File: src/rtl/platform_pkg.sv
// Shared constants and FSM state type for the platform mover.
package platform_pkg;

   localparam int FIXED_POINT_MULTIPLIER = 64;
   localparam int SCREEN_WIDTH = 640;
   localparam int SCREEN_HEIGHT = 480;

   typedef enum logic [1:0] {
      S_IDLE   = 2'd0,
      S_RUN    = 2'd1,
      S_UPDATE = 2'd2,
      S_HOLD   = 2'd3
   } state_t;

endpackage

File: src/rtl/width_saturator.sv
// Next platform width from grow/shrink requests, saturating at the limits.
module width_saturator
   import platform_pkg::*;
#(
   parameter int WIDTH_STEP = 8,
   parameter int MIN_WIDTH = 16,
   parameter int MAX_WIDTH = 160
) (
   input  logic signed [10:0] width_cur,
   input  logic               grow,
   input  logic               shrink,
   output logic signed [10:0] width_next
);

   logic signed [11:0] grown;
   logic signed [11:0] shrunk;

   // One extra bit keeps the sum/difference from wrapping before the limit compare.
   always_comb begin
      grown = $signed({width_cur[10], width_cur}) + $signed(12'(WIDTH_STEP));
      shrunk = $signed({width_cur[10], width_cur}) - $signed(12'(WIDTH_STEP));
      width_next = width_cur;
      if (grow && !shrink) begin
         width_next = (grown > $signed(12'(MAX_WIDTH))) ? 11'(MAX_WIDTH) : grown[10:0];
      end else if (shrink && !grow) begin
         width_next = (shrunk < $signed(12'(MIN_WIDTH))) ? 11'(MIN_WIDTH) : shrunk[10:0];
      end
   end

endmodule

File: src/rtl/platform_mover.sv
// Horizontally bouncing platform: moves once per frame, freezes after a hit,
// and grows/shrinks on request.
module platform_mover
   import platform_pkg::*;
#(
   parameter int INITIAL_X = 280,
   parameter int INITIAL_Y = 185,
   parameter int INITIAL_WIDTH = 64,
   parameter int X_SPEED = 120,
   parameter int WIDTH_STEP = 8,
   parameter int MIN_WIDTH = 16,
   parameter int MAX_WIDTH = 160,
   parameter int HOLD_FRAMES = 4
) (
   input  logic               clk,
   input  logic               resetN,
   input  logic               startOfFrame,
   input  logic               enable,
   input  logic               collision,
   input  logic               grow_req,
   input  logic               shrink_req,
   output logic signed [10:0] topLeftX_w,
   output logic signed [10:0] topLeftY_w,
   output logic signed [10:0] widthX,
   output logic               frame_done
);

   localparam logic signed [31:0] SPEED_FP = 32'(X_SPEED);
   localparam logic signed [31:0] RIGHT_LIMIT_FP = 32'(SCREEN_WIDTH * FIXED_POINT_MULTIPLIER);
   localparam logic signed [31:0] RESET_X_FP = 32'(INITIAL_X * FIXED_POINT_MULTIPLIER);

   state_t             state;
   logic               dir;
   logic               coll_latch;
   logic               grow_latch;
   logic               shrink_latch;
   logic [7:0]         hold_cnt;
   logic signed [31:0] x_fp;
   logic signed [31:0] x_step;
   logic signed [31:0] x_next;
   logic signed [31:0] width_fp;
   logic               dir_next;
   logic signed [10:0] width_new;

   width_saturator #(
      .WIDTH_STEP(WIDTH_STEP),
      .MIN_WIDTH (MIN_WIDTH),
      .MAX_WIDTH (MAX_WIDTH)
   ) u_width_saturator (
      .width_cur (widthX),
      .grow      (grow_latch),
      .shrink    (shrink_latch),
      .width_next(width_new)
   );

   assign topLeftY_w = 11'(INITIAL_Y);

   // Edge checks use the width that will be in force after this update.
   always_comb begin
      width_fp = 32'(width_new) * FIXED_POINT_MULTIPLIER;
      x_step = dir ? (x_fp - SPEED_FP) : (x_fp + SPEED_FP);
      x_next = x_step;
      dir_next = dir;
      if (!dir && ((x_step + width_fp) >= RIGHT_LIMIT_FP)) begin
         x_next = RIGHT_LIMIT_FP - width_fp;
         dir_next = 1'b1;
      end else if (dir && (x_step <= 0)) begin
         x_next = '0;
         dir_next = 1'b0;
      end
   end

   always_ff @(posedge clk) begin
      if (resetN) begin
         state <= S_IDLE;
         dir <= 1'b0;
         x_fp <= RESET_X_FP;
         widthX <= 11'(INITIAL_WIDTH);
         topLeftX_w <= 11'(INITIAL_X);
         coll_latch <= 1'b0;
         grow_latch <= 1'b0;
         shrink_latch <= 1'b0;
         hold_cnt <= '0;
         frame_done <= 1'b0;
      end else begin
         frame_done <= 1'b0;
         if (collision) coll_latch <= 1'b1;
         if (grow_req) grow_latch <= 1'b1;
         if (shrink_req) shrink_latch <= 1'b1;
         case (state)
            S_IDLE: begin
               if (enable) state <= S_RUN;
            end
            S_RUN: begin
               if (!enable) state <= S_IDLE;
               else if (startOfFrame) state <= S_UPDATE;
            end
            S_UPDATE: begin
               // Latches are consumed here; a request arriving this very cycle survives.
               coll_latch <= collision;
               grow_latch <= grow_req;
               shrink_latch <= shrink_req;
               widthX <= width_new;
               frame_done <= 1'b1;
               if (coll_latch) begin
                  dir <= ~dir;
                  hold_cnt <= 8'(HOLD_FRAMES);
                  state <= S_HOLD;
               end else begin
                  x_fp <= x_next;
                  dir <= dir_next;
                  topLeftX_w <= 11'(x_next / FIXED_POINT_MULTIPLIER);
                  state <= S_RUN;
               end
            end
            S_HOLD: begin
               if (!enable) begin
                  state <= S_IDLE;
               end else if (startOfFrame) begin
                  if (hold_cnt <= 8'd1) begin
                     hold_cnt <= '0;
                     state <= S_RUN;
                  end else begin
                     hold_cnt <= hold_cnt - 8'd1;
                  end
               end
            end
            default: state <= S_IDLE;
         endcase
      end
   end

endmodule

File: config.mk
export PLATFORM = asap7
export DESIGN_NAME = platform_mover
export DESIGN_NICKNAME = d
export VERILOG_FILES = /design/src/rtl/platform_pkg.sv /design/src/rtl/width_saturator.sv /design/src/rtl/platform_mover.sv
export SDC_FILE = /design/constraint.sdc
export NUM_CORES = 1
export LEC_CHECK = 0
export BUFFER_PORTS_ARGS = -buffer_cell BUFx2_ASAP7_75t_R
export CORE_AREA = 1 1 20.3 12.8
export CORNER = TC
export CTS_BUF_LIST = BUFx8_ASAP7_75t_R
export CTS_CLUSTER_SIZE = 25
export DETAILED_ROUTE_END_ITERATION = 8
export DIE_AREA = 0 0 21.3 13.8
export GPL_TIMING_DRIVEN = 1
export PLACE_DENSITY_LB_ADDON = 0.15
export SYNTH_ARGS = -nofsm -noshare
export SYNTH_HDL_FRONTEND = slang
export SYNTH_SLANG_ARGS = --single-unit
File: constraint.sdc
# times in ps, capacitances in fF
create_clock -name clk -period 1070 [get_ports clk]
set_input_delay 53.5 -clock clk [delete_from_list [all_inputs] [get_ports clk]]
set_output_delay 53.5 -clock clk [all_outputs]
set_load 3 [all_outputs]
# Word level (Yosys, flattened, before mapping)
# Cells that the tools add are included.
dict set report op_classes {
  n_reduce_logical 18
  bitwise_logic 3
  muxes 30
  magnitude_cmp 5
  n_addsub 8
  eq_ne 10
}
# op count
set ops {}
lappend ops {{$mux W32} 3}
lappend ops {{$mux W11} 4}
lappend ops {{$add A32 B17 Y32} 1}
lappend ops {{$add A32 B8 Y32 const B} 1}
lappend ops {{$ge A32 B17 Y1 const B} 1}
lappend ops {{$le A32 B1 Y1 const B} 1}
lappend ops {{$mux W8} 4}
lappend ops {{$sub A32 B8 Y32 const B} 1}
lappend ops {{$sub A17 B17 Y18 const A} 1}
lappend ops {{$pmux W8 S2} 1}
lappend ops {{$mux W2} 7}
lappend ops {{$add A11 B5 Y12 const B} 1}
lappend ops {{$gt A12 B9 Y1 const B} 1}
lappend ops {{$lt A12 B6 Y1 const B} 1}
lappend ops {{$sub A11 B5 Y12 const B} 1}
lappend ops {{$add A11 B1 Y11} 1}
lappend ops {{$mux W1} 10}
lappend ops {{$ne A3 B3 Y1 const B} 3}
lappend ops {{$le A8 B1 Y1 const B} 1}
lappend ops {{$ne A2 B2 Y1 const B} 4}
lappend ops {{$pmux W2 S4} 1}
lappend ops {{$reduce_and A4 Y1} 2}
lappend ops {{$reduce_bool A2 Y1} 4}
lappend ops {{$sub A8 B1 Y8 const B} 1}
lappend ops {{other kinds (10)} 18}
dict set report word_totals {
  input_bits 7
  word_cells 84
  regBits 69
  out_inout_bits 34
}

# Depth between registers and ports, before layout
# Gate-level depths: netlist of run 1.
dict set report logic_depth {
  depth_word 12
  ltp_mapped 24
  ltp_nobuf 19
}

# Cells and area by module
# From an unflattened synthesis of run 1, not the netlist that was laid out.
dict set report hier_totals {
  cells_unflattened 1114
  area_unflattened_um2 129.427
}
# module cells_per_inst area_per_inst_um2 n_inst
set modules_own_cells {}
lappend modules_own_cells {platform_mover 1030 121.291 1}
lappend modules_own_cells {width_saturator 84 8.136 1}

# Least setup slack after synthesis of run 1
# No wires, ideal clock.
dict set report synth_path {
  path_type {flip-flop to flip-flop}
  from {register dir}
  to {register topLeftX_w[10]}
  arrival_ps 832.9
  required_ps 1049.0
  setup_time_ps 21.0
  synth_period_minus_slack_ps 853.9
  slack_ps 216.1
  path_stages_with_launch 25
  cell_sequence {DFFHQNx1 BUFx6f INVx3 BUFx6f BUFx3 BUFx2 FAx1 AO32x1 AOI221x1 OA211x2 AO211x2 BUFx2 OR3x1 AO211x2 OR4x1 NAND2x1 XNOR2x2 OR5x1 OR5x1 AO211x2 BUFx6f AND2x4 OR4x1 OR5x1 OAI21x1}
}
dict set report synth_via {
  elab_chain_len 8
  word_cells_on_any_way 12
  classes_between {add/sub (2); order compare (2); mux (3); bitwise (1); reduce/logical (4)}
}
# item line_no
set synth_lines {}
lappend synth_lines {{from (decl)} platform_mover.sv:33} ;# logic dir;
lappend synth_lines {{from (signal assigned)} platform_mover.sv:106} ;# dir <= ~dir;
lappend synth_lines {{from (signal assigned)} platform_mover.sv:111} ;# dir <= dir_next;
lappend synth_lines {{$mux W32} platform_mover.sv:61} ;# x_step = dir ? (x_fp - SPEED_FP) : (x_fp + SPEED_FP);
lappend synth_lines {{$add A32 B17 Y32 / $le A32 B1 Y1 (equally long branches)} {platform_mover.sv:64, platform_mover.sv:67}}
lappend synth_lines {{$ge A32 B17 Y1 / $logic_and A1 B1 Y1 (equally long branches)} {platform_mover.sv:64, platform_mover.sv:67}}
lappend synth_lines {{$logic_and A1 B1 Y1 / $mux W32 (equally long branches)} {platform_mover.sv:64, platform_mover.sv:67}}
lappend synth_lines {{$mux W32 *} platform_mover.sv:64} ;# if (!dir && ((x_step + width_fp) >= RIGHT_LIMIT_FP)) begin
lappend synth_lines {{$reduce_or A6 Y1 (no line)} -}
lappend synth_lines {{$and A1 B1 Y1 (no line)} -}
lappend synth_lines {{$add A11 B1 Y11 (no line) *} -}
lappend synth_lines {{to (signal assigned)} platform_mover.sv:79} ;# topLeftX_w <= 11'(INITIAL_X);
lappend synth_lines {{to (signal assigned)} platform_mover.sv:112} ;# topLeftX_w <= 11'(x_next / FIXED_POINT_MULTIPLIER);
lappend synth_lines {{to (decl)} platform_mover.sv:22} ;# output logic signed [10:0] topLeftX_w,
# Mark *: on every way between the ends. The rest lies on a longest branch, timed or not.
# A chain may end at the register's enable or synchronous reset.

# Worst setup path after layout of run 1
dict set report layout_path {
  from {register dir}
  to {register x_fp[20]}
}
dict set report layout_via {
  elab_chain_len 5
  word_cells_on_any_way 9
  classes_between {add/sub (1); order compare (2); mux (3); reduce/logical (3)}
}
# item line_no
set layout_lines {}
lappend layout_lines {{$mux W32} platform_mover.sv:61}
lappend layout_lines {{$add A32 B17 Y32 / $le A32 B1 Y1 (equally long branches)} {platform_mover.sv:64, platform_mover.sv:67}}
lappend layout_lines {{$ge A32 B17 Y1 / $logic_and A1 B1 Y1 (equally long branches)} {platform_mover.sv:64, platform_mover.sv:67}}
lappend layout_lines {{$logic_and A1 B1 Y1 / $mux W32 (equally long branches)} {platform_mover.sv:64, platform_mover.sv:67}}
lappend layout_lines {{$mux W32 *} platform_mover.sv:64}
lappend layout_lines {{to (signal assigned)} platform_mover.sv:110} ;# x_fp <= x_next;
lappend layout_lines {{to (decl)} platform_mover.sv:38} ;# logic signed [31:0] x_fp;
# Marks and branches as above.

==> results.yml, run 1 <==
die:
  coreArea_um2: 223.2
  fp.dieArea_um2: 293.9
  num_rows: 43
  die_y_um: 13.80
  start_util_pct: 54.17
  boundaryPins: 41
  die_width_um: 21.30
min_path:
  whs_path_depth: 3
  min-delay-start: "grow_req"
  min_path_type: "input port to register"
  min_to: "grow_latch"
grt:
  grt_max_degree: 80
  grt_overflow: 0
  grt_pass1_wl_mm: 4.428
  grt_usage_pct: 11.74
  grt_pass1_vias: 7994
pwr:
  ir_drop_mv: 1.327
  power_leakage_nw: 124.2
  power_mw: 0.2651
  powerDensity_nw_per_um2: 2182
sta:
  fin_skew_ps: 3.744
  worstMarginPinSlew_ps: 228.2
  rsz0062_at_grt: "false"
  period_share_pct: 84.27
  tns_ps: 0
  fmax_mhz: 1109
  slew_viol_final: 0
  min_period_ps: 901.7
  hold_viol: 0
  setup_viol: 0
  slew-limit-headroom_pct: 28.69
clock_tree:
  hold_buffers: 0
  htree_levels: 3
  numCtsBuffers: 9
  tritoncts: "built"
  clockBufferDepth: 2
  cts_root_buf: "BUFx8"
  clkTransAtPathRegs_ps: 18
  cts_setup_buffers: 0
  ctsResizeCount: 0
  clock_latency_ps: 56
  clock_sinks: 69
setup_path:
  startpoint_type: "register"
  max_stage_delay_ps: 70
  cp_top_family: "compound AO/OA/AOI/OAI gates"
  cp.buffers_inverters: 1
  critPathMaxFanout: 29
  r2r_slack_ps: 168
  crit_required_ps: 1120
  critPathCaptureType: "register"
  worstSetupPathType: "register to register"
  rr_endpoint: "x_fp[20]"
  r2r_cells: 18
  cp.depth: 18
  arrival_ps: 951
  timing.rr.start: "dir"
  path_cells: "INVx3 > FAx1 > AO32x1 > AOI221x1 > OAI21x1 > XNOR2x2 > XOR2x1 > AND5x1 > OA211x2 > AO22x2 > XNOR2x2 > OR5x1 > OR5x1 > AO211x2 > NAND2x1 > OAI21x1 > AO21x1 > OA211x2"
  slowest_stage: "AOI221x1"
yosys:
  synth_top_flop_cell: "DFFHQNx1"
  syn-instance-count: 1046
  synth-seq-cells: 69
  synth-adder-area-share_pct: 0.8200
  synth_compound_area_share_pct: 28.88
  ys_async_sr_fraction_pct: 0
  synth_comb_area_leader: "simple AND/OR/NAND/NOR gates"
  yosysWarnings: 1
  synth-xor-area-share_pct: 12.95
  synth-simple-area-share_pct: 31.52
  syn_area_um2: 120.9
  ys_types: 51
  synth-seq-area-share_pct: 16.64
  syn_avg_cell_area_um2: 0.1156
detailed_routing:
  drcViolationCount: 0
  ant_nets: 0
  viasPerCell: 8.926
  vias: 9819
  firstDrtPassIters: 4
  routed_wl_mm: 2.904
  drt_iter0_drc: 311
  post_drt_wl_per_cell_um: 2.640
cells_and_area:
  final_nets: 1018
  area_growth_pct: 0.4822
  layout_commonest_cell: "AO21x1"
  num_antenna_cells: 0
  drive_gt1_share_pct: 33.04
  mostFrequentLayoutCells: "AO21x1, INVx1, XNOR2x2"
place:
  dp_hpwl_mm: 2.179
  port_buffers: 29
  gp_congestion: 0.5887
flow_run:
  cap_viol_max_count: 0
run_status:
  status: "complete, no violations"
==> tightest hold or removal path, cell delays in order <==
cell and delay (ps):
BUFx2 15, AO21x1 16, AND2x2 18
==> cells in the mapped netlist, drive strengths merged (5+ instances only) <==
cell	number	share of area [%]
AND2	56	4.1
AND3	57	4.1
AND4	37	3.1
AND5	9	1.0
AO21	94	6.8
AO211	5	0.96
AO22	7	0.78
AO221	10	1.2
AO31	6	1.2
AO32	12	1.2
AOI21	20	1.9
AOI211	9	1.3
AOI221	5	0.84
BUF	90	5.9
DFFHQN	69	17
INV	86	3.2
MAJ	6	0.65
NAND2	60	4.3
NAND3	9	1.2
NOR2	49	3.5
NOR3	6	0.80
OA21	34	2.9
OA211	39	3.8
OA22	5	0.60
OAI21	29	2.8
OAI22	5	0.60
OR2	23	1.7
OR3	52	3.8
OR4	25	2.1
OR5	18	1.7
XNOR2	79	11
XOR2	18	2.4
==> area by class of cell <==
class | instances | area, um2
sequential | 69 | 20.14
multi-input combinational | 799 | 89.68
tie | 11 | 0.4811
clock buffer | 10 | 1.750
inverter | 86 | 3.893
clock inverter | 5 | 0.4374
tap | 86 | 2.508
timing repair buffer | 34 | 2.610
fill | 1216 | 101.7
==> logic make-up (layout without fill, tap and decap cells) <==
group                    after synthesis  in the layout
XOR/XNOR                              97             97
flip-flops                            69             69
adder cells (fa/ha/maj)                7              7
other                                  2             11
AND/OR/NAND/NOR                      401            401
buffers and inverters                176            135
AO/OA/AOI/OAI                        294            294
==> power by group <==
group	total, mW	leakage, nW	switching [mW]	internal, mW
Combinational	0.115	106	0.0665	0.0481
Sequential	0.0841	15.2	0.00450	0.0796
Clock	0.0663	2.90	0.0324	0.0339
==> per-stage QoR <==
stage | setup slack (ps) | instance area [um2] | util, % | std cells | hold WS [ps]
after global routing | 149.6 | 121.5 | 54.44 | 1100 | 30.26
after CTS | 187.6 | 121.5 | 54.44 | 1100 | 30.13
final | 168.3 | 121.5 | 54.44 | 1100 | 32.04
after detailed placement | 194.8 | 119.3 | 53.46 | 1085 | 53.93
after floorplan | 216.1 | 121.3 | - | 1055 | 52.06
after global placement | 202.4 | 119.3 | 53.46 | 1085 | 53.82
==> worst max path at each step <==
stage	from	slack, ps	to
floorplan	dir	216	topLeftX_w[10]
global placement	dir	202	x_fp[28]
detailed placement	dir	195	x_fp[20]
CTS	dir	188	x_fp[20]
global route	dir	150	x_fp[20]
finish	dir	168	x_fp[20]
==> registers in the layout, summed over array words and instances, names as in the netlist <==
name,flops
x_fp,32
topLeftX_w,11
widthX,11
hold_cnt,8
state,2
coll_latch,1
dir,1
frame_done,1
grow_latch,1
shrink_latch,1
==> per-layer routing <==
| layer | up-vias | global-route usage (%) | wire length, um |
|---|---|---|---|
| M2 | 5400 | 34.55 | 1353 |
| M5 | 0 | 1.442 | 34 |
| M6 | 0 | 0 | 0 |
| M7 | - | 0 | 0 |
| M4 | 46 | 4.119 | 397 |
| M3 | 721 | 17.76 | 1118 |
| M1 | 3652 | - | - |
Power figures use the tool's default switching activity.
==> inputs of run 2 (changes only) <==
Clock period 1070 ps to 740 ps, I/O delays scaled along.
==> run 2 against run 1 <==
Against the previous run:
- the run now ends with setup timing unresolved
- via count grew 3.1%
- setup slack worse by 170 ps
- clock skew increased by 0.11 ps
- sequential power is 41% higher
- sequential share of layout area decreased by 1.1 points
- hold slack got worse by 18 ps
- die area unchanged
- first-iteration DRC count is 8.7% lower
==> results.yml, run 2 (synthesized netlist as in run 1, its figures left out) <==
setup_path:
  worstSetupPathType: "register to register"
  startpoint: "dir"
  crit_path_end: "topLeftX_w[10]"
  slowest_stage: "DFFHQNx2"
  crit_top_cell: "OR5x1"
  timing.rr.start: "dir"
  r2r_cells: 19
  startpoint_type: "register"
  critPathCaptureType: "register"
  critPathMaxFanout: 43
  rr_endpoint: "topLeftX_w[10]"
  path_cells: "BUFx10 > BUFx4f > OR2x2 > AND4x1 > OR5x1 > BUFx6f > OR2x2 > OR4x1 > OA22x2 > AO22x2 > XNOR2x2 > OR5x1 > OR5x1 > AO211x2 > BUFx6f > AND2x4 > OR4x1 > OR5x1 > OAI21x1"
  max_stage_delay_ps: 73
  crit_required_ps: 784
  r2r_slack_ps: -6
  arrival_ps: 790
die:
  die_y_um: 13.80
  coreArea_um2: 223.2
  fp.dieArea_um2: 293.9
  boundaryPins: 41
  start_util_pct: 54.17
  die_width_um: 21.30
  num_rows: 43
clock_tree:
  clkTransAtPathRegs_ps: 18
  tritoncts: "built"
  clockBufferDepth: 2
  htree_levels: 3
  numCtsBuffers: 9
  clock_sinks: 69
  cts_root_buf: "BUFx8"
  clock_latency_ps: 57
flow_run:
  cap_viol_max_count: 0
detailed_routing:
  viasPerCell: 8.564
  wl_m4_um: 487
  m2Wirelength_mm: 1.330
  routed_wl_mm: 3.033
  drt_iter0_drc: 284
  vias: 10123
  drcViolationCount: 0
  post_drt_wl_per_cell_um: 2.566
  route.m3.wl_mm: 1.170
  ant_nets: 0
  firstDrtPassIters: 4
sta:
  tns_ps: -30.44
  min_period_ps: 746.1
  timing.final.ws_setup_ps: -6.097
  hold_viol: 0
  slew-limit-headroom_pct: 56.96
  slew_viol_final: 0
  worstMarginPinSlew_ps: 137.7
  fin_skew_ps: 3.856
  period_share_pct: 100.8
  fmax_mhz: 1340
  rsz0062_at_grt: "true"
  setup_viol: 7
pwr:
  clock_power_share_pct: 24.5
  ir_drop_mv: 1.870
  power.internal_mw: 0.2485
  powerDensity_nw_per_um2: 3139
  seq_power_share_pct: 29.2
  switchingPower_mw: 0.1591
  combinationalPowerShare_pct: 46.3
  power_mw: 0.4078
  power_leakage_nw: 142.2
  p_sw_share_pct: 39.02
cells_and_area:
  mostFrequentLayoutCells: "AO21x1, INVx1, XNOR2x2"
  multi_input_area_um2: 89.83
  regMostFlops: "x_fp"
  layout_commonest_cell: "AO21x1"
  num_antenna_cells: 0
  reg_top3: "x_fp: 32 flops, topLeftX_w: 11 flops, widthX: 11 flops"
  area_growth_pct: 7.428
  stdcell_count: 1182
  nFillCells: 1222
  final_util_pct: 58.20
  ff_latch_area_um2: 20.14
  drive_gt1_share_pct: 38.69
  final_nets: 1099
  largest_reg_flops: 32
place:
  placed_cells: 1157
  gp_congestion: 0.6179
  port_buffers: 29
  dp_hpwl_mm: 2.380
min_path:
  whs_path_depth: 3
  min_path_type: "input port to register"
grt:
  grt_pass1_wl_mm: 4.520
  grt_usage_pct: 12.14
  grt_max_degree: 44
  grt_pass1_vias: 8266
  grt_overflow: 0
run_status:
  violations: "setup timing"
  status: "complete, but fails checks"
run 2: what timing repair did:
item | CTS | global route
setup buffers | 0 | 9
endpoints found under the setup margin | 2 | 26
pin swaps | 0 | 7
resized for setup | 1 | 7
hold buffers | 0 | 0
run 2: worst max-delay path: cells and delay by family (launching register included):
kind / cells / cell delay, ps
and+or+nand+nor: 10 / 361
buffers and inverters: 4 / 134
AOI/OAI and AO/OA: 4 / 102
DFF: 1 / 73
xor gates and xnor gates: 1 / 27
run 2: area by class of cell:
class	count	area share (%)
clock buffers	9	1.212
repair buffers	115	8.115
well taps	86	1.931
multi-input cells	799	69.15
tie cells	11	0.3704
clock inverters	7	0.7184
flip-flops and latches	69	15.50
inverters	86	2.997
run 2: power groups by stage:
stage / clock network [mW] / registers, mW / logic (mW)
2_1_floorplan: 0 / 0.121 / 0.158
3_3_place_gp: 0 / 0.123 / 0.183
3_5_place_dp: 0 / 0.123 / 0.183
4_1_cts: 0.100 / 0.119 / 0.183
5_1_grt: 0.104 / 0.119 / 0.195
6_report: 0.0998 / 0.119 / 0.189
run 2: worst min path at each step:
| stage | start | to | slack [ps] |
|---|---|---|---|
| final | grow_req | grow_latch | 14 |
| after floorplan | resetN | topLeftX_w[10] | 51 |
| after global routing | grow_req | grow_latch | 13 |
| after global placement | hold_cnt[7] | hold_cnt[7] | 54 |
| after detailed placement | x_fp[1] | x_fp[1] | 53 |
| after CTS | enable | state[0] | 12 |
run 2: stage by stage:
stage	setup slack, ps	hold WS [ps]	cell area (um2)
after floorplan	-70.38	50.95	121.9
after global placement	3.614	53.66	126.4
after detailed placement	-3.224	53.41	126.4
after CTS	0.4786	11.69	128.9
after global routing	-14.95	12.60	129.9
final	-6.097	14.01	129.9
run 2: metal layers:
metal  vias up  track usage, %  part of all wire [%]
M7           -               0                     0
M6           0               0                     0
M4          62           4.448                    16
M2        5431           34.80                    44
M1        3814               -                     -
M5           0           1.775                   1.5
M3         816           18.82                    39
==> inputs of run 3 (changes only) <==
Settings changed: CELL_PAD_IN_SITES_DETAIL_PLACEMENT set to 1, CELL_PAD_IN_SITES_GLOBAL_PLACEMENT set to 2, CORE_AREA 1 1 20.3 12.8 to 1 1 23.3 14.7, DIE_AREA 0 0 21.3 13.8 to 0 0 24.3 15.7.
Clock period 740 ps to 800 ps, I/O delays scaled along.
==> run 3 against run 2 <==
Against the previous run:
- first-iteration DRC count fell by 7.7%
- count of clock-buffer cells in the layout did not move
- largest cell class unchanged
- non-clock buffer count fell by 49
- the run now ends clean
- final area fell by 3.3%
- die area rose by 30%
- global-route usage fell by 1.7 points
- critical endpoint unchanged
- register-to-register slack improved by 20 ps
- clock skew rose by 0.31 ps
- total power fell by 8.3%
- critical path type unchanged
- utilization fell by 16 points
==> results.yml, run 3 (synthesized netlist as in run 1, its figures left out) <==
pwr:
  power_leakage_nw: 131.7
  powerDensity_nw_per_um2: 2977
  power_mw: 0.3741
  ir_drop_mv: 0.9455
sta:
  fmax_mhz: 1273
  rsz0062_at_grt: "false"
  min_period_ps: 785.7
  slew-limit-headroom_pct: 60.82
  slew_viol_final: 0
  worstMarginPinSlew_ps: 125.4
  period_share_pct: 98.21
  fin_skew_ps: 4.163
  setup_viol: 0
  hold_viol: 0
  tns_ps: 0
clock_tree:
  clock_latency_ps: 58
  cts_root_buf: "BUFx8"
  htree_levels: 3
  tritoncts: "built"
  numCtsBuffers: 9
  hold_buffers: 0
  clockBufferDepth: 2
  clkTransAtPathRegs_ps: 18
  clock_sinks: 69
run_status:
  status: "complete, no violations"
place:
  gp_congestion: 0.5972
  dp_hpwl_mm: 2.544
  port_buffers: 29
detailed_routing:
  ant_nets: 0
  drt_iter0_drc: 262
  firstDrtPassIters: 4
  routed_wl_mm: 3.309
  vias: 9991
  drcViolationCount: 0
  post_drt_wl_per_cell_um: 2.885
  viasPerCell: 8.711
die:
  start_util_pct: 40.26
  die_y_um: 15.70
  die_width_um: 24.30
  coreArea_um2: 300.3
  num_rows: 50
  fp.dieArea_um2: 381.5
  boundaryPins: 41
cells_and_area:
  largest_reg_flops: 32
  num_antenna_cells: 0
  final_nets: 1050
  area_growth_pct: 3.919
  final_util_pct: 41.84
  layout_commonest_cell: "AO21x1"
  regMostFlops: "x_fp"
  reg_top3: "x_fp: 32 flops, topLeftX_w: 11 flops, widthX: 11 flops"
  mostFrequentLayoutCells: "AO21x1, INVx1, XNOR2x2"
  drive_gt1_share_pct: 35.53
min_path:
  min_path_type: "input port to register"
setup_path:
  critPathMaxFanout: 32
  cp_top_family: "simple AND/OR/NAND/NOR gates"
  startpoint_type: "register"
  path_cells: "BUFx6f > BUFx12f > OR3x1 > AO22x2 > AND4x1 > OR3x1 > XOR2x2 > AND4x1 > AO221x1 > XNOR2x2 > OR2x2 > OR5x1 > OR5x1 > AO211x2 > AND2x4 > OR4x1 > OR5x1 > OAI21x1"
  crit_top_cell: "OR5x1"
  worstSetupPathType: "register to register"
  critPathCaptureType: "register"
  arrival_ps: 831
  max_stage_delay_ps: 68
  cp.buffers_inverters: 2
  slowest_stage: "DFFHQNx2"
  crit_required_ps: 845
grt:
  grt_pass1_wl_mm: 4.962
  grt_max_degree: 34
  grt_overflow: 0
  grt_pass1_vias: 8643
  grt_usage_pct: 10.46
flow_run:
  cap_viol_max_count: 0
==> run 3: cell types whose count changed in the layout (fill, tap and decap cells not counted), moves of 2 or more <==
cell,before,now
BUFx3,71,29
BUFx6f,13,7
AO21x1,91,93
AO21x2,3,1
==> run 3: worst paths after layout <==
kind	start	cells after the start	endpoint	slack [ps]
max	dir	18	topLeftX_w[10]	14
min	enable	3	state[0]	16
max reg2reg	dir	18	topLeftX_w[10]	14
min reg2reg	hold_cnt[7]	1	hold_cnt[7]	54
==> run 3: through the flow <==
stage	instances	setup WS (ps)	area, um2	hold WS, ps
2_1_floorplan	1055	-10.88	121.8	52.06
3_3_place_gp	1126	18.14	122.3	53.89
3_5_place_dp	1126	12.65	122.3	54.12
4_1_cts	1142	8.311	124.8	13.66
5_1_grt	1147	0.1296	125.7	13.38
6_report	1147	14.34	125.7	15.84
==> run 3: cell type report <==
class / count / area (um2)
fillers: 1923 / 174.7
multi-input cells: 799 / 89.78
flip-flops and latches: 69 / 20.14
repair buffers: 66 / 5.934
inverters: 86 / 3.893
well taps: 100 / 2.916
clock buffers: 9 / 1.575
clock inverters: 7 / 0.9331
tie cells: 11 / 0.4811
==> run 3: timing repair <==
item / 4_1_cts / 5_1_grt
setup buffers: 0 / 5
setup endpoints to repair: 0 / 27
gates resized for setup: 0 / 5
==> run 3: per-layer routing <==
| metal | GRT usage [%] | routed length (um) | vias to the layer above |
|---|---|---|---|
| M7 | 0 | 0 | - |
| M6 | 0 | 0 | 0 |
| M5 | 1.591 | 46 | 0 |
| M4 | 3.260 | 301 | 52 |
| M3 | 15.85 | 1260 | 497 |
| M2 | 30.69 | 1700 | 5728 |
| M1 | - | - | 3714 |
==> run 3: worst reg2reg max path, delay by kind of cell (launching register included) <==
kind            cells  stage delay [ps]
flops               1               68
xor+xnor            2               93
compound gates      4              130
buf+inv             2               81
simple gates       10              400
==> run 3: where the power goes <==
group / leakage [nW] / internal [mW] / switching [mW] / total [mW]
Clock: 3.04 / 0.0438 / 0.0499 / 0.0936
Combinational: 113 / 0.0752 / 0.0938 / 0.169
Sequential: 15.2 / 0.106 / 0.00513 / 0.111
